File: config.mk
export PLATFORM = ihp-sg13g2
export DESIGN_NAME = uart_rx_ext
export DESIGN_NICKNAME = d
export VERILOG_FILES = /design/src/rtl/uart_pkg.sv /design/src/rtl/sync_2ff.sv /design/src/rtl/uart_rx_ext.sv
export SDC_FILE = /design/constraint.sdc
export NUM_CORES = 1
export LEC_CHECK = 0
export ABC_CLOCK_PERIOD_IN_PS = 2900
export BUFFER_PORTS_ARGS = -buffer_cell sg13g2_buf_4
export CORE_MARGIN = 22
export CORE_UTILIZATION = 44
export DETAILED_ROUTE_END_ITERATION = 12
export GPL_TIMING_DRIVEN = 0
export PLACE_DENSITY = 0.61
export SETUP_SLACK_MARGIN = 0.2
export SLEW_MARGIN = 20
export SYNTH_ARGS = -nofsm -noshare
export SYNTH_HDL_FRONTEND = slang
export SYNTH_SLANG_ARGS = --single-unit
File: constraint.sdc
create_clock -name clk -period 2.9 [get_ports clk]
set_input_delay 0.435 -clock clk [delete_from_list [all_inputs] [get_ports clk]]
set_output_delay 0.435 -clock clk [all_outputs]
set_load 0.02 [all_outputs]
File: src/rtl/uart_pkg.sv
// Shared types and constants for the UART receive path.
package uart_pkg;

  // Receiver FSM states
  typedef enum logic [2:0] {
    IDLE      = 3'd0,
    START     = 3'd1,
    DATA      = 3'd2,
    PARITY    = 3'd3,
    STOP      = 3'd4,
    WAIT_HIGH = 3'd5
  } rx_state_e;

  // Parity sense selectors for the PARITY_ODD parameter
  localparam int unsigned PARITY_EVEN    = 0;
  localparam int unsigned PARITY_ODD_SEL = 1;

  // 50 MHz system clock at 115200 baud
  localparam int unsigned CLKS_PER_BIT_115200 = 434;

endpackage

File: src/rtl/sync_2ff.sv
// Generic single-bit two-flop synchroniser for asynchronous inputs.
module sync_2ff #(
  parameter logic RESET_VAL = 1'b1
) (
  input  logic clk,
  input  logic rst,
  input  logic i_d,
  output logic o_q
);

  logic r_meta;
  logic r_sync;

  // Two-stage capture; reset value matches the idle level of the input
  always_ff @(posedge clk) begin
    if (rst) begin
      r_meta <= RESET_VAL;
      r_sync <= RESET_VAL;
    end else begin
      r_meta <= i_d;
      r_sync <= r_meta;
    end
  end

  assign o_q = r_sync;

endmodule

File: src/rtl/uart_rx_ext.sv
// UART receiver: synchronised input, mid-bit sampling, glitch rejection,
// framing check, optional parity check (enabled by UART_RX_PARITY_EN).
module uart_rx_ext
  import uart_pkg::*;
#(
  parameter int unsigned CLKS_PER_BIT = CLKS_PER_BIT_115200,
  parameter int unsigned DATA_BITS    = 8,
  parameter int unsigned STOP_BITS    = 1,
  parameter int unsigned PARITY_ODD   = PARITY_EVEN
) (
  input  logic                 clk,
  input  logic                 rst,
  input  logic                 uart_rxd,
  output logic                 data_valid,
  output logic [DATA_BITS-1:0] data,
  output logic                 frame_err,
  output logic                 parity_err,
  output logic                 rx_busy
);

`ifdef UART_RX_PARITY_EN
  localparam int unsigned PAR_BITS = 1;
`else
  localparam int unsigned PAR_BITS = 0;
`endif

  localparam int unsigned CNT_W = $clog2(CLKS_PER_BIT);
  localparam int unsigned IDX_W = $clog2(DATA_BITS + STOP_BITS + 2);

  localparam logic [CNT_W-1:0] HALF_LAST  = CNT_W'(CLKS_PER_BIT / 2 - 1);
  localparam logic [CNT_W-1:0] BIT_LAST   = CNT_W'(CLKS_PER_BIT - 1);
  localparam logic [IDX_W-1:0] DATA_LAST  = IDX_W'(DATA_BITS - 1);
  localparam logic [IDX_W-1:0] FRAME_LAST = IDX_W'(DATA_BITS + PAR_BITS + STOP_BITS - 1);

  logic                 w_rxd_s;
  logic                 w_tick;
  logic                 w_stop_bad;
  rx_state_e            r_state;
  logic [CNT_W-1:0]     r_cnt;
  logic [IDX_W-1:0]     r_idx;
  logic [DATA_BITS-1:0] r_shift;
  logic                 r_ferr_acc;
  logic                 r_valid;
  logic [DATA_BITS-1:0] r_data;
  logic                 r_ferr;
  logic                 r_busy;

`ifdef UART_RX_PARITY_EN
  logic r_perr_acc;
  logic r_perr;
  logic w_par_sel;
  assign w_par_sel = 1'(PARITY_ODD);
`else
  logic w_unused_par;
  assign w_unused_par = 1'(PARITY_ODD);
`endif

  sync_2ff #(
    .RESET_VAL (1'b1)
  ) u_sync (
    .clk (clk),
    .rst (rst),
    .i_d (uart_rxd),
    .o_q (w_rxd_s)
  );

  assign w_tick     = (r_cnt == BIT_LAST);
  assign w_stop_bad = r_ferr_acc | ~w_rxd_s;

  // Receiver FSM: bit timing, shift register, error accumulation, result load
  always_ff @(posedge clk) begin
    if (rst) begin
      r_state    <= IDLE;
      r_cnt      <= '0;
      r_idx      <= '0;
      r_shift    <= '0;
      r_ferr_acc <= 1'b0;
      r_valid    <= 1'b0;
      r_data     <= '0;
      r_ferr     <= 1'b0;
      r_busy     <= 1'b0;
`ifdef UART_RX_PARITY_EN
      r_perr_acc <= 1'b0;
      r_perr     <= 1'b0;
`endif
    end else begin
      // Strobe and error flags live for a single cycle
      r_valid <= 1'b0;
      r_ferr  <= 1'b0;
`ifdef UART_RX_PARITY_EN
      r_perr  <= 1'b0;
`endif
      case (r_state)
        IDLE: begin
          r_cnt <= '0;
          r_idx <= '0;
          if (!w_rxd_s) begin
            r_state    <= START;
            r_busy     <= 1'b1;
            r_ferr_acc <= 1'b0;
`ifdef UART_RX_PARITY_EN
            r_perr_acc <= 1'b0;
`endif
          end
        end

        START: begin
          if (r_cnt == HALF_LAST) begin
            r_cnt <= '0;
            if (!w_rxd_s) begin
              r_state <= DATA;
            end else begin
              // Line went back high before mid-bit: treat as noise
              r_state <= IDLE;
              r_busy  <= 1'b0;
            end
          end else begin
            r_cnt <= r_cnt + CNT_W'(1);
          end
        end

        DATA: begin
          if (w_tick) begin
            r_cnt   <= '0;
            r_idx   <= r_idx + IDX_W'(1);
            r_shift <= {w_rxd_s, r_shift[DATA_BITS-1:1]};
            if (r_idx == DATA_LAST) begin
`ifdef UART_RX_PARITY_EN
              r_state <= PARITY;
`else
              r_state <= STOP;
`endif
            end
          end else begin
            r_cnt <= r_cnt + CNT_W'(1);
          end
        end

        PARITY: begin
`ifdef UART_RX_PARITY_EN
          if (w_tick) begin
            r_cnt   <= '0;
            r_idx   <= r_idx + IDX_W'(1);
            r_state <= STOP;
            if (w_rxd_s != ((^r_shift) ^ w_par_sel)) begin
              r_perr_acc <= 1'b1;
            end
          end else begin
            r_cnt <= r_cnt + CNT_W'(1);
          end
`else
          r_state <= IDLE;
          r_busy  <= 1'b0;
`endif
        end

        STOP: begin
          if (w_tick) begin
            r_cnt <= '0;
            r_idx <= r_idx + IDX_W'(1);
            if (!w_rxd_s) begin
              r_ferr_acc <= 1'b1;
            end
            if (r_idx == FRAME_LAST) begin
              r_valid <= 1'b1;
              r_data  <= r_shift;
              r_ferr  <= w_stop_bad;
`ifdef UART_RX_PARITY_EN
              r_perr  <= r_perr_acc;
`endif
              // A low stop bit may be a break; wait for idle before rearming
              if (w_stop_bad) begin
                r_state <= WAIT_HIGH;
              end else begin
                r_state <= IDLE;
                r_busy  <= 1'b0;
              end
            end
          end else begin
            r_cnt <= r_cnt + CNT_W'(1);
          end
        end

        WAIT_HIGH: begin
          if (w_rxd_s) begin
            r_state <= IDLE;
            r_busy  <= 1'b0;
          end
        end

        default: begin
          r_state <= IDLE;
          r_busy  <= 1'b0;
        end
      endcase
    end
  end

  assign data_valid = r_valid;
  assign data       = r_data;
  assign frame_err  = r_ferr;
  assign rx_busy    = r_busy;
`ifdef UART_RX_PARITY_EN
  assign parity_err = r_perr;
`else
  assign parity_err = 1'b0;
`endif

endmodule

======== Yosys cells after proc, flatten, opt, wreduce, memory -nomap -nowiden ========
Cells that the tools add are included.
operators by class
  multiplexer cells ....................... 26
  bitwise logic cells ..................... 6
  reductions and logical operators ........ 13
  add/subtract/negate cells ............... 2
  equal/unequal tests ..................... 18
operators by type and width
  kind                                            number
  one-hot mux 9 bit (3 select lines)              1
  2-to-1 mux 3 bit                                8
  2-to-1 mux 9 bit                                2
  != test 2 bit (second input constant)           8
  one-hot mux 3 bit (5 select lines)              1
  adder 9 x 1 -> 9 bit (second input constant)    1
  == test 9 x 8 -> 1 bit (second input constant)  1
  == test 9 bit (second input constant)           1
  2-to-1 mux 1 bit                                9
  one-hot mux 4 bit (2 select lines)              1
  AND reduction 7 bit                             1
  == test 3 bit (second input constant)           2
  AND reduction 6 bit                             1
  NOT 1 bit                                       5
  one-hot mux 1 bit (5 select lines)              1
  adder 4 x 1 -> 4 bit (second input constant)    1
  == test 4 x 3 -> 1 bit (second input constant)  1
  == test 4 bit (second input constant)           1
  2-to-1 mux 4 bit                                1
  != test 2 x 1 -> 1 bit (second input constant)  2
  AND reduction 2 bit                             2
  AND reduction 4 bit                             1
  nonzero test 2 bit                              2
  OR reduction 4 bit                              1
  other kinds (10)                                10
word-level totals
  register bits after elaboration ......... 38
  bits of input ports ..................... 3
  output and inout bits ................... 12
  word-level logic and storage cells ...... 76

======== Depth between registers and ports, before layout ========
Gate-level depths: netlist of run 1.
  word-level depth ........................ 6
  mapped depth ............................ 8

======== By module ========
A second synthesis of run 1 with hierarchy kept.
second synthesis, totals
  cell total of the unflattened synthesis .. 219
  area, all modules ....................... 3554.4 um^2
modules (own cells, without submodules)
  module       cells each  times used  area each (um^2)
  uart_rx_ext  214         1           3431.0
  sync_2ff     5           1           123.4

======== Worst setup path before layout of run 1 ========
No wires, ideal clock.
  path kind ............................... register -> register
  from .................................... register r_cnt[6]
  to ...................................... register r_state[2]
  arrival time ............................ 1.180 ns
  path buffers ............................ 0
  path slack .............................. 1.602 ns
  stages on the path, launching flop included .. 7
  required time ........................... 2.782 ns
  path through ............................ dfrbpq_1 nand3b_1 nor4_2 nand4_1 a22oi_1 nand2_2 mux2_1
on the way
  longest elaborated chain between the ends .. 3
RTL lines
  item                                                     line                                   source
  start: declaration                                       uart_rx_ext.sv:39                      logic [CNT_W-1:0] r_cnt;
  start signal: assignment                                 uart_rx_ext.sv:118                     r_cnt <= r_cnt + CNT_W'(1);
  start signal: assignment                                 uart_rx_ext.sv:135                     r_cnt <= r_cnt + CNT_W'(1);
  start signal: assignment                                 uart_rx_ext.sv:180                     r_cnt <= r_cnt + CNT_W'(1);
  == test 9 x 8 -> 1 bit or == test 9 bit (tied branches)  uart_rx_ext.sv:108, uart_rx_ext.sv:67
  != test 2 bit (no line)                                  -
  AND reduction 7 bit (no line) (*)                        -
  end signal: assignment                                   uart_rx_ext.sv:111                     r_state <= DATA;
  end signal: assignment                                   uart_rx_ext.sv:114                     r_state <= IDLE;
  end signal: assignment                                   uart_rx_ext.sv:131                     r_state <= STOP;
  end: declaration                                         uart_rx_ext.sv:38                      rx_state_e r_state;
Mark *: on every way between the ends. The rest lies on a longest branch, timed or not.
A chain may end at the register's enable or synchronous reset.

======== Worst setup path after layout of run 1 ========
  from .................................... register r_cnt[6]
  to ...................................... register r_data[4], in the netlist data[4]
on the way
  longest elaborated chain between the ends .. 2
RTL lines
  item                           line                source
  == test 9 bit                  uart_rx_ext.sv:67   assign w_tick = (r_cnt == BIT_LAST);
  AND reduction 3 bit (no line)  -
  end signal: assignment         uart_rx_ext.sv:166  r_data <= r_shift;
  end: declaration               uart_rx_ext.sv:44   logic [DATA_BITS-1:0] r_data;
No other way between the ends.

==> flow_summary_export.csv, run 1 <==
group,metric,value,unit
timing,slew_viol_final,0,
synthesis,synthFlopType,"dfrbpq_1",
timing,rsz0062_at_grt,"no",
timing,finalCriticalPeriod,1.676,ns
drt,drc_errors,0,
floorplan,chipHeight,135.1,um
floorplan,taps,0,
worst_setup_path,cp.required,3.01,ns
pwr,p_sw,0.0001477,W
global_routing,gr-usage-all-layers,5.243,%
finish,drive_above_1_share,10.54,%
floorplan,core_area,7887,um^2
clocking,clock_sinks,38,
clocking,cts_resized,0,
worst_setup_path,worstPathMaxFanout,8,
finish,n_fill_cell,470,
worst_setup_path,cp-start-kind,"register",
synthesis,syn_inst,223,
floorplan,ios,15,
place,hpwl,4590,um
clocking,holdBufCountCts,0,
clocking,cts.clk_slew.worst_paths,0.04,ns
finish,syn_to_final_growth,18.38,%
pwr,p_leak,234.4,nW
clocking,htree_levels,3,
drt,drtIter0Drc,89,
synthesis,synth_area_per_cell,16.38,um^2
floorplan,num_rows,23,
pwr,p_per_area,227.9,nW/um^2
clocking,cts_tree,"built",
timing,worst_pin_slew,0.3812,ns
synthesis,ys_types,30,
synthesis,syn_area,3652,um^2
pwr,swShare,14.99,%
synthesis,ys_seq_elements,38,
place,place.port_buffers,13,
job,drv_cap,0,
global_routing,gr-total-overflow,0,
clocking,clk_path_buf_depth,2,
pwr,peakVddDrop,0.001712,V
min_path,hp-class,"reg -> reg",
timing,clock.fmax,596.8,MHz
worst_setup_path,crit_path_end_kind,"register",
synthesis,seq_area_frac_synth,50.97,%
floorplan,fp.dieW,135.1,um
timing,hold_ws,0.2844,ns
finish,multi_input_comb_area,1606,um^2
global_routing,grt_max_degree,9,
place,gp_routability_congestion,0.4754,
clocking,cts_setup_buffers,0,
timing,fin_skew,0.008304,ns
drt,wl_per_cell,20.91,um
finish,final_cell_mix,"dfrbpq_1, tiehi, buf_4, nand2_1, a21oi_1",
drt,routed_wl,6148,um
timing,drv_fanout,0,
finish,regArea,1862,um^2
drt,postRouteAntennaNets,0,
global_routing,grt_pass1_vias,1766,
timing,hold_viol_final,0,
clocking,clk_latency,0.23,ns
timing,slew_headroom,84.80,%
clocking,cts_root_buf,"buf_4",
floorplan,die_area,18250,um^2
pwr,p_comb_share,3.8,%
finish,num-nets-final,297,
timing,timing.final.crit_share,57.78,%
clocking,cts_buffers,9,
drt,firstDrtPassIters,4,
finish,antenna_cells,0,
worst_setup_path,critPathArrivalTime,1.79,ns
worst_setup_path,path_class,"reg -> reg",
synthesis,ys_warn_count,1,
floorplan,initial_utilization,46.31,%
timing,finalSetupTns,0,ns
global_routing,antenna_found_initial,0,
global_routing,grt_pass1_wl,10380,um
timing,setup_viol,0,
drt,via_per_inst,5.469,
finish,fin_util,54.82,%
pwr,pwr-share-clk,24.0,%
status,status,"complete, no violations",
drt,vias,1608,
pwr,seqPwrFrac,72.2,%
pwr,cell_internal_pwr,0.0008374,W
[routing by layer]
layer   up-vias  GRT usage (%)  wire length, um
Metal4        0              0              116
Metal5        -              0                0
Metal3       29          9.542             3170
Metal1      882              -                -
Metal2      697          11.64             2861
[critical path: stages, from the launching register on]
cell and delay (ns):
dfrbpq_1 0.23, nand3b_1 0.19, nor4_2 0.38, nand4_1 0.17, buf_2 0.13, buf_1 0.19, mux2_1 0.18, and2_1 0.08
[cells by family after synthesis]
kind of cell / synth area share (%)
compound gates: 9.735
xor+xnor: 3.179
buf+inv: 4.670
flops: 50.97
mux: 5.465
other cells: 0.3974
simple gates: 25.58
[area by class of cell]
class	instances	area share, %
inverter	9	1.133
timing repair buffer	23	6.043
clock inverter	2	0.2518
multi-input combinational	161	37.14
tie	39	6.546
buffer	13	2.812
clock buffer	9	3.021
sequential	38	43.05
[flip-flops by register name, indices dropped and copies added, names as in the netlist]
signal	cells
u_sync.r_meta	1
frame_err	1
data	8
r_state	3
r_cnt	9
r_ferr_acc	1
rx_busy	1
data_valid	1
r_shift	8
r_idx	4
u_sync.o_q	1
[Yosys cell counts (all sizes together) (2+ instances only)]
library cell | n | share of area, %
mux2 | 11 | 5.5
o21ai | 13 | 3.2
nand2 | 21 | 4.3
nand3 | 4 | 0.99
xnor2 | 4 | 1.6
a21oi | 19 | 4.9
a22oi | 2 | 0.59
or2 | 7 | 1.7
nor4 | 6 | 2.1
nand4 | 5 | 1.5
a21o | 3 | 1.0
inv | 9 | 1.3
nor3 | 10 | 2.5
nor2b | 3 | 0.75
and3 | 2 | 0.70
buf | 13 | 3.3
dfrbpq | 38 | 51
and2 | 15 | 3.7
nor2 | 17 | 3.4
nand2b | 13 | 3.2
xor2 | 4 | 1.6
[worst paths after layout]
path | cells past startpoint | startpoint | endpoint | slack, ns
worst min-delay path | 1 | u_sync.r_meta | u_sync.o_q | 0.28
worst min register to register | 1 | u_sync.r_meta | u_sync.o_q | 0.28
worst max register to register | 7 | r_cnt[6] | data[4] | 1.22
worst max-delay path | 7 | r_cnt[6] | data[4] | 1.22
[per-stage QoR]
| step | worst slack (ns) | power (W) | cells | cell area, um^2 |
|---|---|---|---|---|
| after floorplan | 1.602 | 0.0007444 | 260 | 3921 |
| after global placement | 1.342 | 0.0007538 | 273 | 4110 |
| after detailed placement | 1.264 | 0.0007565 | 283 | 4182 |
| after CTS | 1.239 | 0.0009954 | 294 | 4324 |
| after global routing | 1.092 | 0.001019 | 294 | 4324 |
| final | 1.224 | 0.0009854 | 294 | 4324 |
[power by group through the flow]
stage / logic, W / clock network [W] / registers (W)
2_1_floorplan: 0.0000247 / 0 / 0.000720
3_3_place_gp: 0.0000339 / 0 / 0.000720
3_5_place_dp: 0.0000364 / 0 / 0.000720
4_1_cts: 0.0000366 / 0.000248 / 0.000711
5_1_grt: 0.0000427 / 0.000266 / 0.000711
6_report: 0.0000373 / 0.000237 / 0.000711
Power figures use the tool's default switching activity.
==> run 2: changes to the inputs <==
--- a/config.mk
+++ b/config.mk
@@ -5,13 +5,13 @@
 export SDC_FILE = /design/constraint.sdc
 export NUM_CORES = 1
 export LEC_CHECK = 0
-export ABC_CLOCK_PERIOD_IN_PS = 2900
+export ABC_CLOCK_PERIOD_IN_PS = 1400
 export BUFFER_PORTS_ARGS = -buffer_cell sg13g2_buf_4
 export CORE_MARGIN = 22
 export CORE_UTILIZATION = 44
 export DETAILED_ROUTE_END_ITERATION = 12
 export GPL_TIMING_DRIVEN = 0
-export PLACE_DENSITY = 0.61
+export PLACE_DENSITY = 0.63
 export SETUP_SLACK_MARGIN = 0.2
 export SLEW_MARGIN = 20
 export SYNTH_ARGS = -nofsm -noshare
==> constraint.sdc (replaced) <==
create_clock -name clk -period 1.4 [get_ports clk]
set_input_delay 0.21 -clock clk [delete_from_list [all_inputs] [get_ports clk]]
set_output_delay 0.21 -clock clk [all_outputs]
set_load 0.02 [all_outputs]
==> run 2 against run 1 <==
Effect of this change: critical endpoint is now r_state[0]; sequential cell count unchanged; global-route usage up 0.29 points; final cell count up 15%; setup slack worse by 1.1 ns; final area up 17%; clock skew up 0.0017 ns; non-clock buffer count up 39; sequential power up 110%; critical path type unchanged; largest power group unchanged; register-to-register slack worse by 1.1 ns; combinational power up 140%; sequential share of layout area down 5.9 points.
==> flow_summary_export.csv, run 2 (synthesis results as in run 1) <==
group,metric,value,unit
global_routing,grt_pass1_vias,1858,
drt,metal2_length,3554,um
worst_setup_path,crit_path_end_kind,"register",
drt,routed_wl,6907,um
drt,wl_metal3,3225,um
global_routing,gr-total-overflow,0,
drt,metal4_wirelength,127,um
pwr,swShare,15.29,%
timing,clock.fmax,776.9,MHz
drt,firstDrtPassIters,4,
pwr,pwr-share-clk,25.7,%
worst_setup_path,critPathArrivalTime,1.39,ns
finish,syn_to_final_growth,38.20,%
floorplan,initial_utilization,46.31,%
timing,setup_viol,0,
drt,vias,1766,
finish,regArea,1876,um^2
place,placed_area,4193,um^2
worst_setup_path,timing.rr.end,"r_state[0]",
finish,multi_input_comb_area,1691,um^2
worst_setup_path,path_class,"reg -> reg",
worst_setup_path,ff2ff_path_depth,11,
drt,wl_per_cell,20.43,um
worst_setup_path,crit_path_start,"r_cnt[6]",
min_path,whs_path_depth,2,
finish,layout_commonest_cell,"buf_1",
finish,antenna_cells,0,
timing,drv_fanout,0,
floorplan,taps,0,
drt,drtIter0Drc,113,
drt,postRouteAntennaNets,0,
worst_setup_path,worstPathMaxFanout,2,
pwr,p_comb_share,4.3,%
job,drv_cap,0,
timing,timing.final.crit_share,91.94,%
floorplan,num_rows,23,
timing,slew_headroom,91.06,%
pwr,peakVddDrop,0.004122,V
place,hpwl,4532,um
drt,via_per_inst,5.225,
pwr,p_per_area,417.3,nW/um^2
timing,rsz0062_at_grt,"yes",
floorplan,die_area,18250,um^2
min_path,hp-class,"in -> reg",
finish,top_register,"r_cnt",
floorplan,chipHeight,135.1,um
finish,design_area,5048,um^2
pwr,cell_internal_pwr,0.001784,W
worst_setup_path,rrSetupSlack,0.11,ns
place,place.port_buffers,13,
worst_setup_path,rr_startpoint,"r_cnt[6]",
clocking,htree_levels,3,
timing,finalCriticalPeriod,1.287,ns
pwr,p_sw,0.0003221,W
drt,drc_errors,0,
clocking,clock_sinks,38,
timing,hold_viol_final,0,
finish,largest_reg_flops,9,
pwr,seqPwrFrac,70.0,%
global_routing,grt_pass1_wl,10970,um
clocking,clk_path_buf_depth,2,
clocking,cts_root_buf,"buf_4",
worst_setup_path,cp.required,1.51,ns
floorplan,fp.dieW,135.1,um
finish,n_fill_cell,419,
finish,num-nets-final,336,
global_routing,gr-usage-all-layers,5.537,%
finish,final_cell_mix,"buf_1, tiehi, dfrbpq_1, buf_4",
global_routing,antenna_found_initial,0,
worst_setup_path,cp-start-kind,"register",
timing,worst_pin_slew,0.2243,ns
timing,slew_viol_final,0,
timing,hold_ws,0.1532,ns
timing,fin_skew,0.01003,ns
global_routing,grt_max_degree,9,
clocking,cts.clk_slew.worst_paths,0.04,ns
clocking,clk_latency,0.23,ns
finish,fin_util,64.00,%
floorplan,core_area,7887,um^2
clocking,cts_tree,"built",
status,status,"complete, no violations",
worst_setup_path,endpoint,"r_state[0]",
finish,drive_above_1_share,23.67,%
clocking,cts_buffers,9,
floorplan,ios,15,
pwr,p_leak,207.1,nW
place,gp_routability_congestion,0.4774,
==> run 2: changes by cell type in the layout (fill, tap and decap cells not counted), sizes merged <==
cell	before	now
buf	45	89
==> run 2: layout make-up <==
class,instances,share of cell area (%)
Tie cell,39,5.607
Inverter,9,1.042
Buffer,13,4.062
Sequential cell,38,37.17
Clock buffer,14,3.307
Multi-Input combinational cell,161,33.50
Timing Repair Buffer,62,15.10
Clock inverter,2,0.2157
==> run 2: per-stage QoR <==
step                      instances  setup TNS (ns)  setup slack (ns)  power (W)
final                           338               0            0.1129   0.002107
after global routing            338               0          0.008134   0.002173
after detailed placement        283          -2.701           -0.2162   0.001567
after floorplan                 260               0            0.1823   0.001542
after CTS                       332               0            0.1363   0.002117
after global placement          273         -0.4576          -0.07946   0.001562
==> run 2: power groups by stage <==
stage / logic (W) / clock network (W) / registers [W]
2_1_floorplan: 0.0000512 / 0 / 0.00149
3_3_place_gp: 0.0000701 / 0 / 0.00149
3_5_place_dp: 0.0000748 / 0 / 0.00149
4_1_cts: 0.0000845 / 0.000560 / 0.00147
5_1_grt: 0.000101 / 0.000600 / 0.00147
6_report: 0.0000909 / 0.000542 / 0.00147
==> run 2: repair_timing <==
item                       CTS  global route
setup buffers               33             6
setup endpoints to repair   32            35
gates resized for setup     38            29
hold buffers                 0             0
pin swaps                   10            16
==> run 2: critical path, cell delays in order, from the launching register on <==
cell	delay (ns)
dfrbpq_2	0.19
nand3b_1	0.14
buf_1	0.10
buf_1	0.06
buf_2	0.07
buf_1	0.06
buf_2	0.07
nor2_2	0.05
a22oi_1	0.06
o21ai_1	0.13
nand2_2	0.09
mux2_1	0.14
==> run 2: layer usage <==
metal / up-vias / part of all wire (%) / GRT usage (%)
Metal5: - / 0 / 0
Metal2: 773 / 51 / 13.74
Metal1: 968 / - / -
Metal4: 0 / 1.8 / 0
Metal3: 25 / 47 / 8.989
==> run 2: worst min path at each step <==
| stage | slack, ns | from | to |
|---|---|---|---|
| floorplan | 0.27 | u_sync.r_meta | u_sync.o_q |
| global placement | 0.27 | u_sync.r_meta | u_sync.o_q |
| detailed placement | 0.27 | u_sync.r_meta | u_sync.o_q |
| CTS | 0.15 | uart_rxd | u_sync.r_meta |
| global route | 0.13 | uart_rxd | u_sync.r_meta |
| finish | 0.15 | uart_rxd | u_sync.r_meta |
==> run 3: changes to the inputs <==
--- a/config.mk
+++ b/config.mk
@@ -9,10 +9,11 @@
 export BUFFER_PORTS_ARGS = -buffer_cell sg13g2_buf_4
 export CORE_MARGIN = 22
 export CORE_UTILIZATION = 44
+export CTS_CLUSTER_DIAMETER = 100
 export DETAILED_ROUTE_END_ITERATION = 12
 export GPL_TIMING_DRIVEN = 0
 export PLACE_DENSITY = 0.63
-export SETUP_SLACK_MARGIN = 0.2
+export SETUP_SLACK_MARGIN = 0.1
 export SLEW_MARGIN = 20
 export SYNTH_ARGS = -nofsm -noshare
 export SYNTH_HDL_FRONTEND = slang
==> run 3 against run 2 <==
Effect of this change: fmax is 7.1% lower; critical path type unchanged; combinational power decreased by 1%; highest routed layer is now Metal5; register-to-register slack lost 0.098 ns.
==> flow_summary_export.csv, run 3 (synthesis results as in run 1) <==
group,metric,value,unit
status,status,"complete, no violations",
worst_setup_path,path_class,"reg -> reg",
global_routing,grt_pass1_wl,10300,um
global_routing,grt_max_degree,9,
finish,drive_above_1_share,25.78,%
pwr,p_sw,0.0003093,W
place,hpwl,4490,um
drt,postRouteAntennaNets,0,
timing,worst_pin_slew,0.3182,ns
finish,syn_to_final_growth,34.13,%
finish,top_register,"r_cnt",
drt,drtIter0Drc,89,
pwr,total_power,0.002053,W
global_routing,grt_pass1_vias,1760,
timing,finalCriticalPeriod,1.385,ns
pwr,pwr-share-clk,23.8,%
clocking,htree_levels,3,
finish,num-nets-final,325,
drt,via_per_inst,5.345,
global_routing,gr-usage-all-layers,5.164,%
pwr,swShare,15.07,%
pwr,p_per_area,419.0,nW/um^2
floorplan,taps,0,
finish,layout_commonest_cell,"tiehi",
finish,final_cell_mix,"tiehi, dfrbpq_1, buf_1, buf_4, and2_1",
pwr,seqPwrFrac,71.9,%
pwr,cell_internal_pwr,0.001743,W
timing,timing.final.crit_share,98.93,%
finish,largest_reg_flops,9,
worst_setup_path,cp.required,1.50,ns
floorplan,chipHeight,135.1,um
place,gp_routability_congestion,0.4769,
timing,drv_fanout,0,
worst_setup_path,crit_slowest_cell,"dfrbpq_2",
worst_setup_path,cp-start-kind,"register",
clocking,clk_latency,0.23,ns
clocking,holdBufCountCts,0,
timing,rsz0062_at_grt,"yes",
drt,drc_errors,0,
floorplan,fp.dieW,135.1,um
drt,routed_wl,6715,um
finish,n_fill_cell,408,
global_routing,gr-total-overflow,0,
timing,finalSetupTns,0,ns
worst_setup_path,worstPathMaxFanout,8,
pwr,peakVddDrop,0.005986,V
clocking,clock_sinks,38,
timing,fin_skew,0.005501,ns
drt,wl_per_cell,20.85,um
clocking,clk_path_buf_depth,2,
clocking,cts_buffers,9,
finish,fin_util,62.11,%
pwr,p_comb_share,4.4,%
finish,antenna_cells,0,
job,drv_cap,0,
floorplan,num_rows,23,
worst_setup_path,crit_path_end_kind,"register",
worst_setup_path,slowest_delay,0.20,ns
global_routing,antenna_found_initial,0,
floorplan,core_area,7887,um^2
pwr,p_leak,216.8,nW
clocking,cts_root_buf,"buf_4",
place,place.port_buffers,13,
floorplan,initial_utilization,46.31,%
worst_setup_path,cp_cell_sequence,"nand3b_1 > nor4_2 > buf_2 > buf_1 > buf_1 > and2_1 > buf_8 > buf_16 > buf_16 > nand2b_1 > a21oi_2",
timing,hold_ws,0.1584,ns
timing,hold_viol_final,0,
floorplan,die_area,18250,um^2
timing,slew_headroom,87.31,%
timing,setup_viol,0,
clocking,cts_tree,"built",
timing,slew_viol_final,0,
floorplan,ios,15,
min_path,hp-class,"in -> reg",
clocking,cts.clk_slew.worst_paths,0.04,ns
drt,firstDrtPassIters,4,
worst_setup_path,critPathArrivalTime,1.49,ns
drt,vias,1721,
timing,clock.fmax,722.0,MHz
run 3: cell types whose count changed in the layout (fill, tap and decap cells not counted), moves of 3 or more:
cell | previous run | this run
a21oi_1 | 15 | 7
a21oi_2 | 4 | 12
buf_1 | 40 | 28
buf_4 | 28 | 25
run 3: final timing paths:
path                            depth (start not counted)             to          start  slack [ns]
worst min register to register                          1     u_sync.o_q  u_sync.r_meta        0.29
worst max register to register                         11     r_shift[5]       r_cnt[6]        0.02
worst min-delay path                                    2  u_sync.r_meta       uart_rxd        0.16
worst max-delay path                                   11     r_shift[5]       r_cnt[6]        0.02
run 3: worst max-delay path, delay by kind of cell (launching register included):
kind,cells,cell delay (ns)
buffers and inverters,6,0.51
flip-flops,1,0.20
AND/OR/NAND/NOR,4,0.49
AO/OA/AOI/OAI,1,0.05
run 3: timing repair:
item	CTS	global route
endpoints found under the setup margin	30	28
gates resized for setup	22	48
pin swaps	8	16
setup buffers	15	13
run 3: power groups by stage:
stage | Combinational, W | Clock [W] | Sequential (W)
after floorplan | 0.0000512 | 0 | 0.00149
after global placement | 0.0000697 | 0 | 0.00149
after detailed placement | 0.0000749 | 0 | 0.00149
after CTS | 0.0000773 | 0.000509 | 0.00147
after global routing | 0.000100 | 0.000543 | 0.00147
final | 0.0000896 | 0.000488 | 0.00148
run 3: per-layer routing:
metal / vias up / GRT usage (%) / wire length (um)
Metal1: 941 / - / -
Metal2: 735 / 11.95 / 3326
Metal3: 41 / 8.712 / 3106
Metal4: 4 / 0.2102 / 226
Metal5: - / 0.1604 / 56
run 3: per-stage QoR:
stage | setup WS (ns) | std cells | cell area [um^2]
floorplan | 0.1017 | 260 | 3921
global placement | -0.1617 | 273 | 4110
detailed placement | -0.3010 | 283 | 4182
CTS | 0.09799 | 309 | 4492
global route | -0.04497 | 322 | 4899
finish | 0.01500 | 322 | 4899
run 3: area by class of cell:
class	count	area, um^2	share of cell area [%]
inverters	9	56.25	1.148
clock buffers	9	130.6	2.667
plain buffers	13	199.6	4.074
repair buffers	51	613.3	12.52
clock inverters	2	10.89	0.2222
flip-flops and latches	38	1874	38.26
tie cells	39	283.0	5.778
multi-input cells	161	1731	35.33
